==> src/rtl/arb_pkg.sv <==
// rtl/arb_pkg.sv - shared types, sizes and round-robin search for the arb_rr4 arbiter
package arb_pkg;

    localparam int NREQ  = 4;
    localparam int IDX_W = 2;

    typedef enum logic {
        IDLE = 1'b0,
        BUSY = 1'b1
    } state_t;

    // First requester at or after ptr, wrapping; returns ptr when nobody requests.
    function automatic logic [IDX_W-1:0] next_rr(
        input logic [NREQ-1:0]  req,
        input logic [IDX_W-1:0] ptr
    );
        logic [IDX_W-1:0] win;
        logic [IDX_W-1:0] pos;
        logic             found;
        win   = ptr;
        found = 1'b0;
        for (int k = 0; k < NREQ; k++) begin
            pos = ptr + IDX_W'(k);
            if (!found && req[pos]) begin
                win   = pos;
                found = 1'b1;
            end
        end
        return win;
    endfunction

endpackage

==> src/rtl/arb_rr4_if.sv <==
// rtl/arb_rr4_if.sv - request/grant bundle between requesters and the arbiter
interface arb_rr4_if;
    import arb_pkg::*;

    logic [NREQ-1:0]  req;
    logic [NREQ-1:0]  gnt;
    logic [IDX_W-1:0] gnt_idx;
    logic             gnt_vld;

    modport master (output req, input gnt, input gnt_idx, input gnt_vld);
    modport slave  (input req, output gnt, output gnt_idx, output gnt_vld);

endinterface

==> src/rtl/dec2to4_onehot.sv <==
// rtl/dec2to4_onehot.sv - 2-to-4 one-hot decoder with enable
module dec2to4_onehot
    import arb_pkg::*;
(
    input  logic             en,
    input  logic [IDX_W-1:0] idx,
    output logic [NREQ-1:0]  onehot
);

    always_comb begin
        onehot = '0;
        if (en) begin
            onehot[idx] = 1'b1;
        end
    end

endmodule

==> src/rtl/arb_rr4.sv <==
// rtl/arb_rr4.sv - four-requester round-robin arbiter with a bounded hold time
module arb_rr4
    import arb_pkg::*;
#(
    parameter int MAX_HOLD = 8
) (
    input  logic     clk,
    input  logic     rst,
    arb_rr4_if.slave bus
);

    localparam logic [7:0] CNT_MAX = 8'(MAX_HOLD - 1);

    state_t           state;
    state_t           state_n;
    logic [IDX_W-1:0] idx;
    logic [IDX_W-1:0] idx_n;
    logic [IDX_W-1:0] ptr;
    logic [IDX_W-1:0] ptr_n;
    logic [IDX_W-1:0] win;
    logic [7:0]       cnt;
    logic [7:0]       cnt_n;
    logic [NREQ-1:0]  others;
    logic             regrant;

    always_comb begin
        win     = next_rr(bus.req, ptr);
        others  = bus.req & ~(NREQ'(1) << idx);
        regrant = 1'b0;
        state_n = state;
        idx_n   = idx;
        ptr_n   = ptr;
        cnt_n   = cnt;
        case (state)
            IDLE: regrant = |bus.req;
            BUSY: begin
                if (!bus.req[idx]) begin
                    if (|others) begin
                        regrant = 1'b1;
                    end else begin
                        state_n = IDLE;
                    end
                end else if (cnt == CNT_MAX) begin
                    // Saturated: a sole requester keeps the grant until a competitor shows up.
                    regrant = |others;
                end else begin
                    cnt_n = cnt + 8'd1;
                end
            end
            default: state_n = IDLE;
        endcase
        // In BUSY ptr is idx+1, so the current grantee is searched last and cannot re-win.
        if (regrant) begin
            state_n = BUSY;
            idx_n   = win;
            ptr_n   = win + IDX_W'(1);
            cnt_n   = '0;
        end
    end

    always_ff @(posedge clk or posedge rst) begin
        if (rst) begin
            state <= IDLE;
            idx   <= '0;
            ptr   <= '0;
            cnt   <= '0;
        end else begin
            state <= state_n;
            idx   <= idx_n;
            ptr   <= ptr_n;
            cnt   <= cnt_n;
        end
    end

    assign bus.gnt_vld = (state == BUSY);
    assign bus.gnt_idx = idx;

    dec2to4_onehot u_dec (
        .en     (state == BUSY),
        .idx    (idx),
        .onehot (bus.gnt)
    );

endmodule

==> src/flat_wrapper.sv <==
// flat-port wrapper written by rule: the top's interface ports become plain ports
module arb_rr4_flat import arb_pkg::*;
#(
    parameter int MAX_HOLD = 8
)
  (clk, rst, bus_req, bus_gnt, bus_gnt_idx, bus_gnt_vld);
  arb_rr4_if bus_i ();
  input  logic clk;
  input  logic rst;
  input wire logic [$bits(bus_i.req)-1:0] bus_req;
  output wire logic [$bits(bus_i.gnt)-1:0] bus_gnt;
  output wire logic [$bits(bus_i.gnt_idx)-1:0] bus_gnt_idx;
  output wire logic [$bits(bus_i.gnt_vld)-1:0] bus_gnt_vld;
  assign bus_i.req = bus_req;
  assign bus_gnt = bus_i.gnt;
  assign bus_gnt_idx = bus_i.gnt_idx;
  assign bus_gnt_vld = bus_i.gnt_vld;
  arb_rr4 #(.MAX_HOLD(MAX_HOLD)) u_core (.clk(clk), .rst(rst), .bus(bus_i));
endmodule
==> config.mk <==
export PLATFORM = ihp-sg13g2
export DESIGN_NAME = arb_rr4_flat
export DESIGN_NICKNAME = d
export VERILOG_FILES = /design/src/rtl/arb_pkg.sv /design/src/rtl/arb_rr4_if.sv /design/src/rtl/dec2to4_onehot.sv /design/src/rtl/arb_rr4.sv /design/src/flat_wrapper.sv
export SDC_FILE = /design/constraint.sdc
export NUM_CORES = 1
export LEC_CHECK = 0
export ABC_AREA = 1
export BUFFER_PORTS_ARGS = -buffer_cell sg13g2_buf_4
export CORE_AREA = 18 18 81 84
export CTS_BUF_LIST = sg13g2_buf_16
export DETAILED_ROUTE_END_ITERATION = 8
export DIE_AREA = 0 0 99 102
export PLACE_DENSITY = 0.64
export REMOVE_ABC_BUFFERS = 1
export SETUP_SLACK_MARGIN = 0.5
export SLEW_MARGIN = 10
export SYNTH_ARGS = -nofsm -noshare
export SYNTH_HDL_FRONTEND = slang
export SYNTH_SLANG_ARGS = --single-unit
export TNS_END_PERCENT = 20
==> constraint.sdc <==
create_clock -name clk -period 1.7 [get_ports clk]
set_clock_uncertainty 0.15 [all_clocks]
set_input_delay 0.085 -clock clk [delete_from_list [all_inputs] [get_ports clk]]
set_output_delay 0.085 -clock clk [all_outputs]
set_load 0.05 [all_outputs]
==> ihp-sg13g2_excerpts/config.mk <==
# From ihp-sg13g2/config.mk (excerpt)
# The design's config.mk overrides what is set with ?=.
export DONT_USE_CELLS += \
sg13g2_lgcp_1 \
sg13g2_sighold \
sg13g2_slgcp_1 \
sg13g2_dfrbp_2
export IO_PLACER_V ?= Metal2
export IO_PLACER_H ?= Metal3
export CORE_MARGIN ?= 17.5
export PLACE_DENSITY ?= 0.65
export MIN_ROUTING_LAYER    ?= Metal2
export MAX_ROUTING_LAYER    ?= Metal5
==> ihp-sg13g2_excerpts/tech.lef <==
# From ihp-sg13g2/lef/sg13g2_tech.lef (excerpt)
LAYER Metal2
  TYPE ROUTING ;
  DIRECTION VERTICAL ;
  PITCH 0.48 ;
  WIDTH 0.20 ;
END Metal2
LAYER Metal3
  TYPE ROUTING ;
  DIRECTION HORIZONTAL ;
  PITCH 0.42 ;
  WIDTH 0.20 ;
END Metal3
LAYER Metal4
  TYPE ROUTING ;
  DIRECTION VERTICAL ;
  PITCH 0.48 ;
  WIDTH 0.20 ;
END Metal4
LAYER Metal5
  TYPE ROUTING ;
  DIRECTION HORIZONTAL ;
  PITCH 0.42 ;
  WIDTH 0.20 ;
END Metal5
# From ihp-sg13g2/lef/sg13g2_stdcell.lef (excerpt)
SITE CoreSite
  CLASS CORE ;
  SIZE 0.48 BY 3.78 ;
END CoreSite
==> ihp-sg13g2_excerpts/setRC.tcl <==
# From ihp-sg13g2/setRC.tcl (excerpt)
# Resistance in kohm and capacitance in pF, per um of wire. Final timing uses extracted values instead.
set_layer_rc -layer Metal2 -resistance 2.53519E-03 -capacitance 1.69121E-04
set_layer_rc -layer Metal3 -resistance 1.54329E-03 -capacitance 1.82832E-04
set_layer_rc -layer Metal4 -resistance 6.31424E-04 -capacitance 1.66454E-04
set_layer_rc -layer Metal5 -resistance 6.84051E-04 -capacitance 8.57431E-05
set_wire_rc -signal -resistance 2.07259E-03 -capacitance 1.73072E-04
set_wire_rc -clock -resistance 2.48603E-03 -capacitance 1.44812E-04
==> ihp-sg13g2_excerpts/cells.lib <==
/* Parts of the Liberty data used for synthesis and timing (excerpt, values as in the source). It
   holds, for a selection of cell families, the type with the most total area after synthesis of run
   1. It also covers part of the worst setup path after layout of run 1. Delay tables are given for
   some arcs of that path, cut to the rows and columns near its slews and loads. Where several
   tables fit an arc's edges, the slowest sets its delay; tables that set no delay on this path are
   left out. Further tables are examples, with their first few index points only. Other cells,
   attributes and tables are omitted. */
/* ihp-sg13g2/lib/sg13g2_stdcell_typ_1p20V_25C.lib */
library (sg13g2_stdcell_typ_1p20V_25C) {
  delay_model : table_lookup;
  capacitive_load_unit (1,pf);
  leakage_power_unit : "1pW";
  time_unit : "1ns";
  voltage_unit : "1V";
  input_threshold_pct_fall : 50;
  input_threshold_pct_rise : 50;
  nom_temperature : 25;
  nom_voltage : 1.2;
  output_threshold_pct_fall : 50;
  output_threshold_pct_rise : 50;
  slew_lower_threshold_pct_fall : 20;
  slew_lower_threshold_pct_rise : 20;
  slew_upper_threshold_pct_fall : 80;
  slew_upper_threshold_pct_rise : 80;
  operating_conditions (sg13g2_stdcell_typ_1p20V_25C) {
    process : 1;
    temperature : 25;
    voltage : 1.2;
  }
  lu_table_template (TIMING_DELAY_7x7ds1) {
    variable_1 : input_net_transition;
    variable_2 : total_output_net_capacitance;
  }
  power_lut_template (passive_POWER_7x1ds1) {
    variable_1 : input_transition_time;
  }
  cell (sg13g2_dfrbpq_1) {
    area : 48.9888;
    cell_leakage_power : 510.516;
    pin (Q) {
      direction : "output";
      function : "IQ";
      max_capacitance : 0.3;
    }
    pin (CLK) {
      direction : "input";
      capacitance : 0.00276968;
      rise_capacitance : 0.00296935;
      fall_capacitance : 0.00253673;
      internal_power () {
        rise_power (passive_POWER_7x1ds1) {
          index_1 ("0.0186, 0.0966");
          values ( \
            "0.0110468, 0.0106605" \
          );
        }
      }
    }
    pin (D) {
      direction : "input";
      capacitance : 0.00141962;
      rise_capacitance : 0.00140953;
      fall_capacitance : 0.00142972;
    }
    pin (RESET_B) {
      direction : "input";
      capacitance : 0.00508666;
      rise_capacitance : 0.00509659;
      fall_capacitance : 0.00507838;
    }
    ff (IQ,IQN) {
      clear : "RESET_B'";
      clocked_on : "CLK";
      next_state : "D";
    }
  }
  cell (sg13g2_inv_1) {
    area : 5.4432;
    cell_leakage_power : 63.0032;
    pin (Y) {
      direction : "output";
      function : "!(A)";
      max_capacitance : 0.3;
    }
    pin (A) {
      direction : "input";
      capacitance : 0.00286745;
      rise_capacitance : 0.0029192;
      fall_capacitance : 0.00281571;
    }
  }
  cell (sg13g2_inv_4) {
    area : 10.8864;
    pin (Y) {
      direction : "output";
      function : "!(A)";
      max_capacitance : 1.2;
      timing () {
        related_pin : "A";
        timing_sense : negative_unate;
        timing_type : combinational;
        cell_rise (TIMING_DELAY_7x7ds1) {
          index_1 ("0.0186, 0.0966, 0.174");
          index_2 ("0.001, 0.0936");
          values ( \
            "0.01671, 0.0844096", \
            "0.031066, 0.126824", \
            "0.0379709, 0.16034" \
          );
        }
      }
    }
    pin (A) {
      direction : "input";
      capacitance : 0.0112211;
      rise_capacitance : 0.0114223;
      fall_capacitance : 0.0110198;
    }
  }
  cell (sg13g2_nand2_1) {
    area : 7.2576;
    cell_leakage_power : 81.2456;
    pin (Y) {
      direction : "output";
      function : "!(A*B)";
      max_capacitance : 0.3;
      timing () {
        related_pin : "A";
        timing_sense : negative_unate;
        timing_type : combinational;
        cell_rise (TIMING_DELAY_7x7ds1) {
          index_1 ("0.0186, 0.0966");
          index_2 ("0.001, 0.0234, 0.039");
          values ( \
            "0.022718, 0.0868603, 0.130096", \
            "0.0437056, 0.129513, 0.174291" \
          );
        }
      }
    }
    pin (A) {
      direction : "input";
      capacitance : 0.00288593;
      rise_capacitance : 0.00292764;
      fall_capacitance : 0.00284422;
    }
    pin (B) {
      direction : "input";
      capacitance : 0.00297812;
      rise_capacitance : 0.00309603;
      fall_capacitance : 0.0028602;
    }
  }
  cell (sg13g2_nor2_2) {
    area : 10.8864;
    pin (Y) {
      direction : "output";
      function : "!(A+B)";
      max_capacitance : 0.3;
      timing () {
        related_pin : "B";
        timing_sense : negative_unate;
        timing_type : combinational;
        cell_rise (TIMING_DELAY_7x7ds1) {
          index_1 ("0.0186, 0.0966");
          index_2 ("0.001, 0.0234, 0.039");
          values ( \
            "0.0310609, 0.0993172, 0.144975", \
            "0.0515849, 0.133242, 0.179925" \
          );
        }
      }
    }
    pin (A) {
      direction : "input";
      capacitance : 0.00580332;
      rise_capacitance : 0.0057576;
      fall_capacitance : 0.00584904;
    }
    pin (B) {
      direction : "input";
      capacitance : 0.00560432;
      rise_capacitance : 0.00575112;
      fall_capacitance : 0.00545751;
    }
  }
  cell (sg13g2_o21ai_1) {
    area : 9.072;
    cell_leakage_power : 126.64;
    pin (Y) {
      direction : "output";
      function : "!((A1+A2)*B1)";
      max_capacitance : 0.3;
      timing () {
        related_pin : "B1";
        timing_sense : negative_unate;
        timing_type : combinational;
        when : "(!A1 * A2)";
        cell_rise (TIMING_DELAY_7x7ds1) {
          index_1 ("0.0186, 0.0966");
          index_2 ("0.001, 0.0234, 0.039");
          values ( \
            "0.0262113, 0.103863, 0.156151", \
            "0.049992, 0.147256, 0.200681" \
          );
        }
      }
    }
    pin (A1) {
      direction : "input";
      capacitance : 0.00337155;
      rise_capacitance : 0.00346418;
      fall_capacitance : 0.00327892;
    }
    pin (A2) {
      direction : "input";
      capacitance : 0.0033406;
      rise_capacitance : 0.00352754;
      fall_capacitance : 0.00315366;
    }
    pin (B1) {
      direction : "input";
      capacitance : 0.00320963;
      rise_capacitance : 0.00329962;
      fall_capacitance : 0.00311964;
    }
  }
}
Use of the excerpt's cells after synthesis of run 1:

Instances and area
* dfrbpq_1: count 13, area of all instances 636.9 µm²
* nand2_1: count 42, area of all instances 304.8 µm²
* inv_1: count 19, area of all instances 103.4 µm²
* o21ai_1: count 9, area of all instances 81.6 µm²
* inv_4: count 2, area of all instances 21.8 µm²
* nor2_2: count 1, area of all instances 10.9 µm²
* other types (16): count 58, area of all instances 595.0 µm²
* all cells: count 144, area of all instances 1754.4 µm²

Worst setup path after layout of run 1, arc by arc:

Extracted parasitics: loads include the wires, and delays are computed at the effective capacitance, not at the whole load.

* kind: flip-flop to flip-flop
* launch clock arrival: 0.1198 ns

Arc by arc
* dfrbpq_1: pins CLK->Q, transitions rise->rise, wire delay to the input 0.0000 ns, input slew 0.0213 ns, load capacitance 0.0218 pF, arc delay 0.2182 ns, arrival at the output 0.3380 ns
* inv_4: pins A->Y, transitions rise->fall, wire delay to the input 0.0001 ns, input slew 0.0956 ns, load capacitance 0.0305 pF, arc delay 0.0588 ns, arrival at the output 0.3969 ns
* nor2_2: pins B->Y, transitions fall->rise, wire delay to the input 0.0002 ns, input slew 0.0416 ns, load capacitance 0.0107 pF, arc delay 0.0684 ns, arrival at the output 0.4654 ns
* nand2_1: pins A->Y, transitions rise->fall, wire delay to the input 0.0001 ns, input slew 0.0630 ns, load capacitance 0.0082 pF, arc delay 0.0764 ns, arrival at the output 0.5420 ns
* o21ai_1: pins B1->Y, transitions fall->rise, wire delay to the input 0.0001 ns, input slew 0.0629 ns, load capacitance 0.0053 pF, arc delay 0.0567 ns, arrival at the output 0.5987 ns
* o21ai_1: pins A2->Y, transitions rise->fall, wire delay to the input 0.0001 ns, input slew 0.0938 ns, load capacitance 0.0038 pF, arc delay 0.0751 ns, arrival at the output 0.6739 ns
* nand2_1: pins A->Y, transitions fall->rise, wire delay to the input 0.0000 ns, input slew 0.0489 ns, load capacitance 0.0068 pF, arc delay 0.0496 ns, arrival at the output 0.7235 ns
* nand2_2: pins A->Y, transitions rise->fall, wire delay to the input 0.0001 ns, input slew 0.0449 ns, load capacitance 0.0176 pF, arc delay 0.0737 ns, arrival at the output 0.7973 ns
* inv_4: pins A->Y, transitions fall->rise, wire delay to the input 0.0002 ns, input slew 0.0657 ns, load capacitance 0.0308 pF, arc delay 0.0525 ns, arrival at the output 0.8500 ns
* buf_4: pins A->X, transitions rise->rise, wire delay to the input 0.0001 ns, input slew 0.0450 ns, load capacitance 0.0352 pF, arc delay 0.1129 ns, arrival at the output 0.9630 ns
* nand2_1: pins A->Y, transitions rise->fall, wire delay to the input 0.0004 ns, input slew 0.0507 ns, load capacitance 0.0078 pF, arc delay 0.0704 ns, arrival at the output 1.0339 ns
* o21ai_1: pins A2->Y, transitions fall->rise, wire delay to the input 0.0001 ns, input slew 0.0671 ns, load capacitance 0.0054 pF, arc delay 0.1083 ns, arrival at the output 1.1423 ns

* arrival: 1.1424 ns
* required time: 1.5347 ns
* setup slack: 0.3923 ns

==> metrics.md, run 1 <==
| Metric | Value |
|---|---|
| Vias | 980 |
| Yosys Warn Count | 1 |
| Clk root buf | buf_16 |
| Worst hold slack | 0.0950 ns |
| Most frequent cells in the layout | 37 x nand2_1, 17 x inv_1, 16 x nand3_1, 13 x buf_4 |
| Final Hold Vio Count | 0 |
| Vias in the first global route | 919 |
| Quantity of I/O buffers inserted on ports | 12 |
| WL final | roughly 3300 um |
| VDD IR max | around 4700 uV |
| Die W | slightly below 100 um |
| Congestion Overflow GR | 0 |
| Dominant synthesized flop cell | dfrbpq_1 |
| First-pass GRT wire length | between 5000 and 6000 um |
| Tap Cells | 0 |
| Crit Path Class | reg2reg |
| Tcrit/Tclk final | between 70% and 80% |
| Dpl cells | between 150 and 200 |
| WP data arrival | between 1 and 1.5 ns |
| TritonCTS clock tree | built |
| Final ANT Viol Nets | 0 |
| Fin nets | 174 |
| Die H | between 100 and 150 um |
| Final Max Slew Viols | 0 |
| Tightest Pin Transition | 0.227 ns |
| Yosys reg bits | 13 |
| Largest cells by area after synthesis | dfrbpq_1 36%, nand2_1 17%, nand3_1 8.3%, inv_1 5.9%, o21ai_1 4.7% |
| CP max stage cell | dfrbpq_1 |
| Fmax | about 760 MHz |
| Final worst setup slack | about 0.4 ns |
| Critical path buffer and inverter count | 3 |
| Biggest area consumer among synthesized cells | dfrbpq_1 |
| Fin util | between 50% and 60% |
| Via-to-Cell Ratio | just under 6 |
| Outcome | finished, final reports clean |
| Initial antenna violation count | 0 |
| Final RePlAce weighted congestion | around 0.45 |
| Yosys top cell area share | 36.3% |
| RSZ-0062 raised after global routing | true |
| DRC viols | 0 |
| Setup TNS | 0 ns |
| CP Max Fanout | 8 |
| Htree depth | 1 |
| Pre-antenna DRT Iters | 4 |
| Area Overhead vs Synth | 22.9% |
| Metal4 WL post-DR | between 50 and 60 um |
| Share of post-route cells with drive strength above 1 | about a quarter |
| Final worst path period need | ~1.3 ns |
| Max incr delay on CP | around 0.22 ns |
| Data required time of the worst path | between 1.5 and 2 ns |
| Routed WL per cell | roughly 20 um |
| Pre-CTS setup slack | about 0.23 ns |
| HPWL after DPL | about 2500 um |
| Gr usage total | 4.65% |
| Antenna diodes | 0 |
| Pleak | about 130 nW |
| Metal2 Wirelength | between 1500 and 2000 um |
| Core Rows | 17 |
| Starting Density | ~44% |
| CTS sink count | 13 |
| Core ar. | around 4000 um2 |
| Hold Buf Count CTS | 0 |
| Critical path startpoint category | flip-flop |
| Max-Cap Viols | 0 |
| Worst-Skew Late Latency | between 0.1 and 0.15 ns |
| Max_slew headroom | 91.0% |
| Internal reg-to-reg setup slack | a little under 0.4 ns |
| Cells after Synth | around 140 |
| Worst Setup End Kind | flip-flop |
| Finished Layout Cells | approximately 170 |
| Total die area | 10100 um2 |
| Clock Pin Slew Worst Setup and Hold Paths | 0.02 ns |
| Commonest non-fill, non-tap cell in the layout | nand2_1 |
| # IOs | 13 |
| Power Density | 876 nW/um2 |
| Cell Area, Synth | around 1800 um2 |
| Maximum clock path buffer count | 2 |
| Worst path top cell family by delay | simple AND/OR/NAND/NOR gates |
| Max-fanout violation count | 0 |
| Metal3 Routed Length | 1430 um |
| Largest net degree at the start of global routing | 9 |
| # setup viols final | 0 |
| Hold Crit Class | in2reg |
| CTS buffer count | 3 |
| Post-synthesis sequential area ratio | between 30% and 40% |
| DRT iter0 DRCs | 33 |
| Distinct cells, synth | 22 |
| Syn_area_per_cell | ~12 um2 |
| Crit path cell chain | inv_4, nor2_2, nand2_1, o21ai_1, o21ai_1, nand2_1, nand2_2, inv_4, buf_4, nand2_1, o21ai_1 |
-- sequential cells by signal (all words and copies together) (netlist names) --
signal	count
u_core.cnt	8
u_core.bus.gnt_vld	1
u_core.ptr	2
u_core.bus.gnt_idx	2
-- where the power goes --
part | switching [W] | internal [W] | total, W
Clock | 0.0000868 | 0.000259 | 0.000345
Sequential | 0.0000586 | 0.000546 | 0.000605
Combinational | 0.000581 | 0.000358 | 0.000938
Total | 0.000726 | 0.00116 | 0.00189
-- final timing paths --
kind                                      endpoint                  start  cells past startpoint
worst max-delay path                 u_core.cnt[7]  u_core.bus.gnt_idx[0]                     11
worst min-delay path            u_core.bus.gnt_vld             bus_req[0]                      3
worst max register to register       u_core.cnt[7]  u_core.bus.gnt_idx[0]                     11
worst min register to register       u_core.cnt[2]          u_core.cnt[2]                      2
max in group asynchronous            u_core.ptr[0]                    rst                      3
min in group asynchronous            u_core.cnt[6]                    rst                      2
-- cells by family after synthesis --
group	Yosys count	synth area share [%]
AND/OR/NAND/NOR	82	38.0
buffers and inverters	25	11.6
AO/OA/AOI/OAI	20	10.9
flip-flops	13	36.3
XOR/XNOR	4	3.31
-- synth_stat cells (3+ instances only) --
master,count
nand3_1,16
xnor2_1,3
nand2_2,5
a21oi_1,8
nand2_1,42
dfrbpq_1,13
buf_8,3
o21ai_1,9
inv_1,19
nor2_1,11
-- timing repair --
action,in CTS,in global routing
gates resized for setup,13,9
pin swaps,6,8
hold endpoints to repair,0,0
setup endpoints to repair,12,12
setup buffers,4,3
-- final cells by class --
type                    count  area, um2
flip-flops and latches     13        642
fillers                   240       1850
clock buffers               3        136
multi-input cells         106        960
clock inverters             1       5.44
inverters                  22        142
repair buffers             22        270
-- metrics by stage --
step,power (W),cell area (um2)
floorplan,0.00119,1680
global placement,0.00140,1880
detailed placement,0.00141,1880
CTS,0.00184,2100
global route,0.00201,2160
finish,0.00189,2160
-- worst reg2reg max path, stage by stage (launching register included) --
cell and delay [ns]:
dfrbpq_1 0.22, inv_4 0.06, nor2_2 0.07, nand2_1 0.08
o21ai_1 0.06, o21ai_1 0.08, nand2_1 0.05, nand2_2 0.07
inv_4 0.05, buf_4 0.11, nand2_1 0.07, o21ai_1 0.11
-- per-layer routing --
layer / up-vias / global-route usage, % / share of wire, %
Metal4: 0 / 0 / 1.6
Metal5: - / 0 / 0
Metal3: 14 / 7.43 / 44
Metal2: 447 / 11.6 / 55
Metal1: 519 / - / -
No activity file was read; power rests on OpenSTA's default activity.
==> inputs of run 2 (changes only) <==
- ABC_AREA: 1 -> 0
- PLACE_DENSITY: 0.64 -> 0.56
- clock period: 1.7 -> 1.3 ns (I/O delays scaled with it)
==> metrics.md, run 2 <==
| Metric | Value |
|---|---|
| TritonCTS clock tree | built (unchanged) |
| Clock group share of total power | 23.6% (was 18.3%) |
| Top reg by flops | u_core.cnt (unchanged) |
| Pleak | 145 nW (was 128 nW) |
| Tightest Pin Transition | 0.246 ns (was 0.227 ns) |
| Final RePlAce weighted congestion | 0.456 (was 0.453) |
| Core ar. | 4010 um2 (unchanged) |
| Cells after Synth | 90 (was 144) |
| Congestion Overflow GR | 0 (unchanged) |
| Hold Buf Count CTS | 0 (unchanged) |
| Clk root buf | buf_16 (unchanged) |
| Quantity of I/O buffers inserted on ports | 12 (unchanged) |
| Maximum clock path buffer count | 2 (unchanged) |
| Core Rows | 17 (unchanged) |
| RSZ-0062 raised after global routing | true (unchanged) |
| Vias in the first global route | 723 (was 919) |
| Metal3 Routed Length | 1080 um (was 1430 um) |
| VDD IR max | 3130 uV (was 4660 uV) |
| Htree depth | 1 (unchanged) |
| Initial antenna violation count | 0 (unchanged) |
| # setup viols final | 0 (unchanged) |
| Flop pwr share | 40.4% (was 32.0%) |
| Die H | 102 um (unchanged) |
| DRC viols | 0 (unchanged) |
| Metal2 Wirelength | 1310 um (was 1790 um) |
| Metal4 WL post-DR | 8 um (was 53 um) |
| Pre-antenna DRT Iters | 4 (unchanged) |
| HPWL after DPL | 1850 um (was 2500 um) |
| Comb pwr share | 35.9% (was 49.7%) |
| Yosys Warn Count | 1 (unchanged) |
| Worst-Skew Late Latency | 0.12 ns (about the same) |
| Dominant synthesized flop cell | dfrbpq_1 (unchanged) |
| Via-to-Cell Ratio | 5.76 (was 5.87) |
| Power Density | 1020 nW/um2 (was 876 nW/um2) |
| Hold Crit Class | in2async (was in2reg) |
| Largest cells by area after synthesis | dfrbpq_1 43%, nor2_1 7.4%, mux2_1 4.9%, nor4_2 4.4%, xor2_1 3.9% (was dfrbpq_1 36%, nand2_1 17%, nand3_1 8.3%, inv_1 5.9%, o21ai_1 4.7%) |
| Final ANT Viol Nets | 0 (unchanged) |
| Yosys top cell area share | 43.0% (was 36.3%) |
| # IOs | 13 (unchanged) |
| Largest net degree at the start of global routing | 9 (unchanged) |
| FILL cells | 247 (was 240) |
| Net Sw Power | 0.000541 W (was 0.000726 W) |
| Multi-input gate area | 764 um2 (was 960 um2) |
| Routed WL per cell | 20.6 um (was 19.6 um) |
| Vias | 674 (was 980) |
| Tap Cells | 0 (unchanged) |
| Final Hold Vio Count | 0 (unchanged) |
| Finished Layout Cells | 117 (was 167) |
| Internal reg-to-reg setup slack | 0.11 ns (was 0.39 ns) |
| Syn_area_per_cell | 16.5 um2 (was 12.2 um2) |
| CTS buffer count | 3 (unchanged) |
| DRT iter0 DRCs | 29 (was 33) |
| Tcrit/Tclk final | 91.9% (was 76.9%) |
| Pwr Total | 0.00190 W (was 0.00189 W) |
| Starting Density | 36.9% (was 43.8%) |
| Outcome | finished, final reports clean (unchanged) |
| Fmax | 837 MHz (was 765 MHz) |
| Dpl cells | 111 (was 156) |
| Worst Setup End Kind | flip-flop (unchanged) |
| Largest register FFs | 8 (unchanged) |
| CP Max Fanout | 8 (unchanged) |
| Max-fanout violation count | 0 (unchanged) |
| Final worst path period need | 1.19 ns (was 1.31 ns) |
| Synth top cells by count | 15 x nor2_1, 13 x dfrbpq_1, 7 x nand2_1 (was 42 x nand2_1, 19 x inv_1, 16 x nand3_1) |
| Antenna diodes | 0 (unchanged) |
| Clock Pin Slew Worst Setup and Hold Paths | 0.02 ns (about the same) |
| Cell Area, Synth | 1480 um2 (was 1750 um2) |
| Post-DP Area | 1690 um2 (was 1880 um2) |
| Switching fraction of total power | 28.6% (was 38.4%) |
| WP data arrival | 1.04 ns (was 1.14 ns) |
| Die W | 99 um (unchanged) |
| Yosys reg bits | 13 (unchanged) |
| Fin nets | 124 (was 174) |
| Data required time of the worst path | 1.15 ns (was 1.53 ns) |
| Post-synthesis sequential area ratio | 43.0% (was 36.3%) |
| Cell with the most instances after synthesis | nor2_1 (was nand2_1) |
| First-pass GRT wire length | 4270 um (was 5260 um) |
| Most frequent cells in the layout | 15 x nor2_1, 12 x buf_4, 11 x buf_1, 9 x dfrbpq_1 (was 37 x nand2_1, 17 x inv_1, 16 x nand3_1, 13 x buf_4) |
| Max-Cap Viols | 0 (unchanged) |
| Area Overhead vs Synth | 25.2% (was 22.9%) |
| WL final | 2410 um (was 3280 um) |
| Max_slew headroom | 90.2% (was 91.0%) |
| Total die area | 10100 um2 (unchanged) |
| Critical path startpoint category | flip-flop (unchanged) |
| Internal power | 0.00135 W (was 0.00116 W) |
| FF+latch area | 644 um2 (was 642 um2) |
| Gr usage total | 3.79% (was 4.65%) |
| Biggest area consumer among synthesized cells | dfrbpq_1 (unchanged) |
| Share of post-route cells with drive strength above 1 | 23.9% (was 25.7%) |
| Final Max Slew Viols | 0 (unchanged) |
| Distinct cells, synth | 24 (was 22) |
| Final instance area | 1850 um2 (was 2160 um2) |
| Crit Path Class | reg2reg (unchanged) |
| CTS sink count | 13 (unchanged) |
| Commonest non-fill, non-tap cell in the layout | nor2_1 (was nand2_1) |
## run 2: final cells by class
cell class / count / area share, %
Multi-Input combinational cell: 69 / 41.2
Sequential cell: 13 / 34.7
Timing Repair Buffer: 25 / 14.7
Clock buffer: 3 / 7.34
Inverter: 6 / 1.76
Clock inverter: 1 / 0.294
## run 2: routing by layer
metal   track usage (%)  part of all wire [%]
Metal5                0                     0
Metal4                0                  0.33
Metal3             5.69                    45
Metal2             9.87                    55
## run 2: repair_timing
action                                  CTS  global route
gates resized for setup                   4             1
setup buffers                             2             0
hold endpoints to repair                  0             0
endpoints found under the setup margin   18            18
pin swaps                                 5             1
## run 2: final timing paths
| path | from | end | cells past startpoint |
|---|---|---|---|
| min in group clk | bus_req[3] | u_core.bus.gnt_vld | 4 |
| worst min register to register | u_core.cnt[1] | u_core.cnt[1] | 2 |
| worst max register to register | u_core.bus.gnt_idx[0] | u_core.cnt[5] | 6 |
| max in group asynchronous | rst | u_core.ptr[0] | 3 |
| worst max-delay path | u_core.bus.gnt_idx[0] | u_core.cnt[5] | 6 |
| worst min-delay path | rst | u_core.cnt[4] | 2 |
## run 2: power by group through the flow
stage,combinational [W],sequential [W],clock (W)
after floorplan,0.000412,0.000810,0
after global placement,0.000683,0.000761,0
after detailed placement,0.000678,0.000763,0
after CTS,0.000689,0.000766,0.000456
after global routing,0.000746,0.000780,0.000473
final,0.000680,0.000766,0.000448
## run 2: per-stage QoR
stage | util [%] | hold WS, ns | setup WS, ns | TNS, ns
after detailed placement | 42.1 | 0.178 | 0.0512 | 0
final | 46.2 | 0.0959 | 0.105 | 0
after CTS | 46.2 | 0.0998 | 0.103 | 0
after global placement | 42.1 | 0.181 | 0.0444 | 0
after global routing | 46.2 | 0.114 | 0.0177 | 0
after floorplan | - | 0.0553 | -0.0966 | -0.391
## run 2: logic make-up after synthesis
family          synth area share (%)
buf+inv                         5.39
mux                             10.2
xor+xnor                        4.90
simple gates                    29.7
flops                           43.0
compound gates                  6.86
## run 2: critical path, stage by stage, from the launching register on
cell and delay, ns:
dfrbpq_2 0.21, mux2_1 0.18, nor4_2 0.09, nor4_1 0.06
a21o_2 0.20, buf_2 0.12, nor2_1 0.06
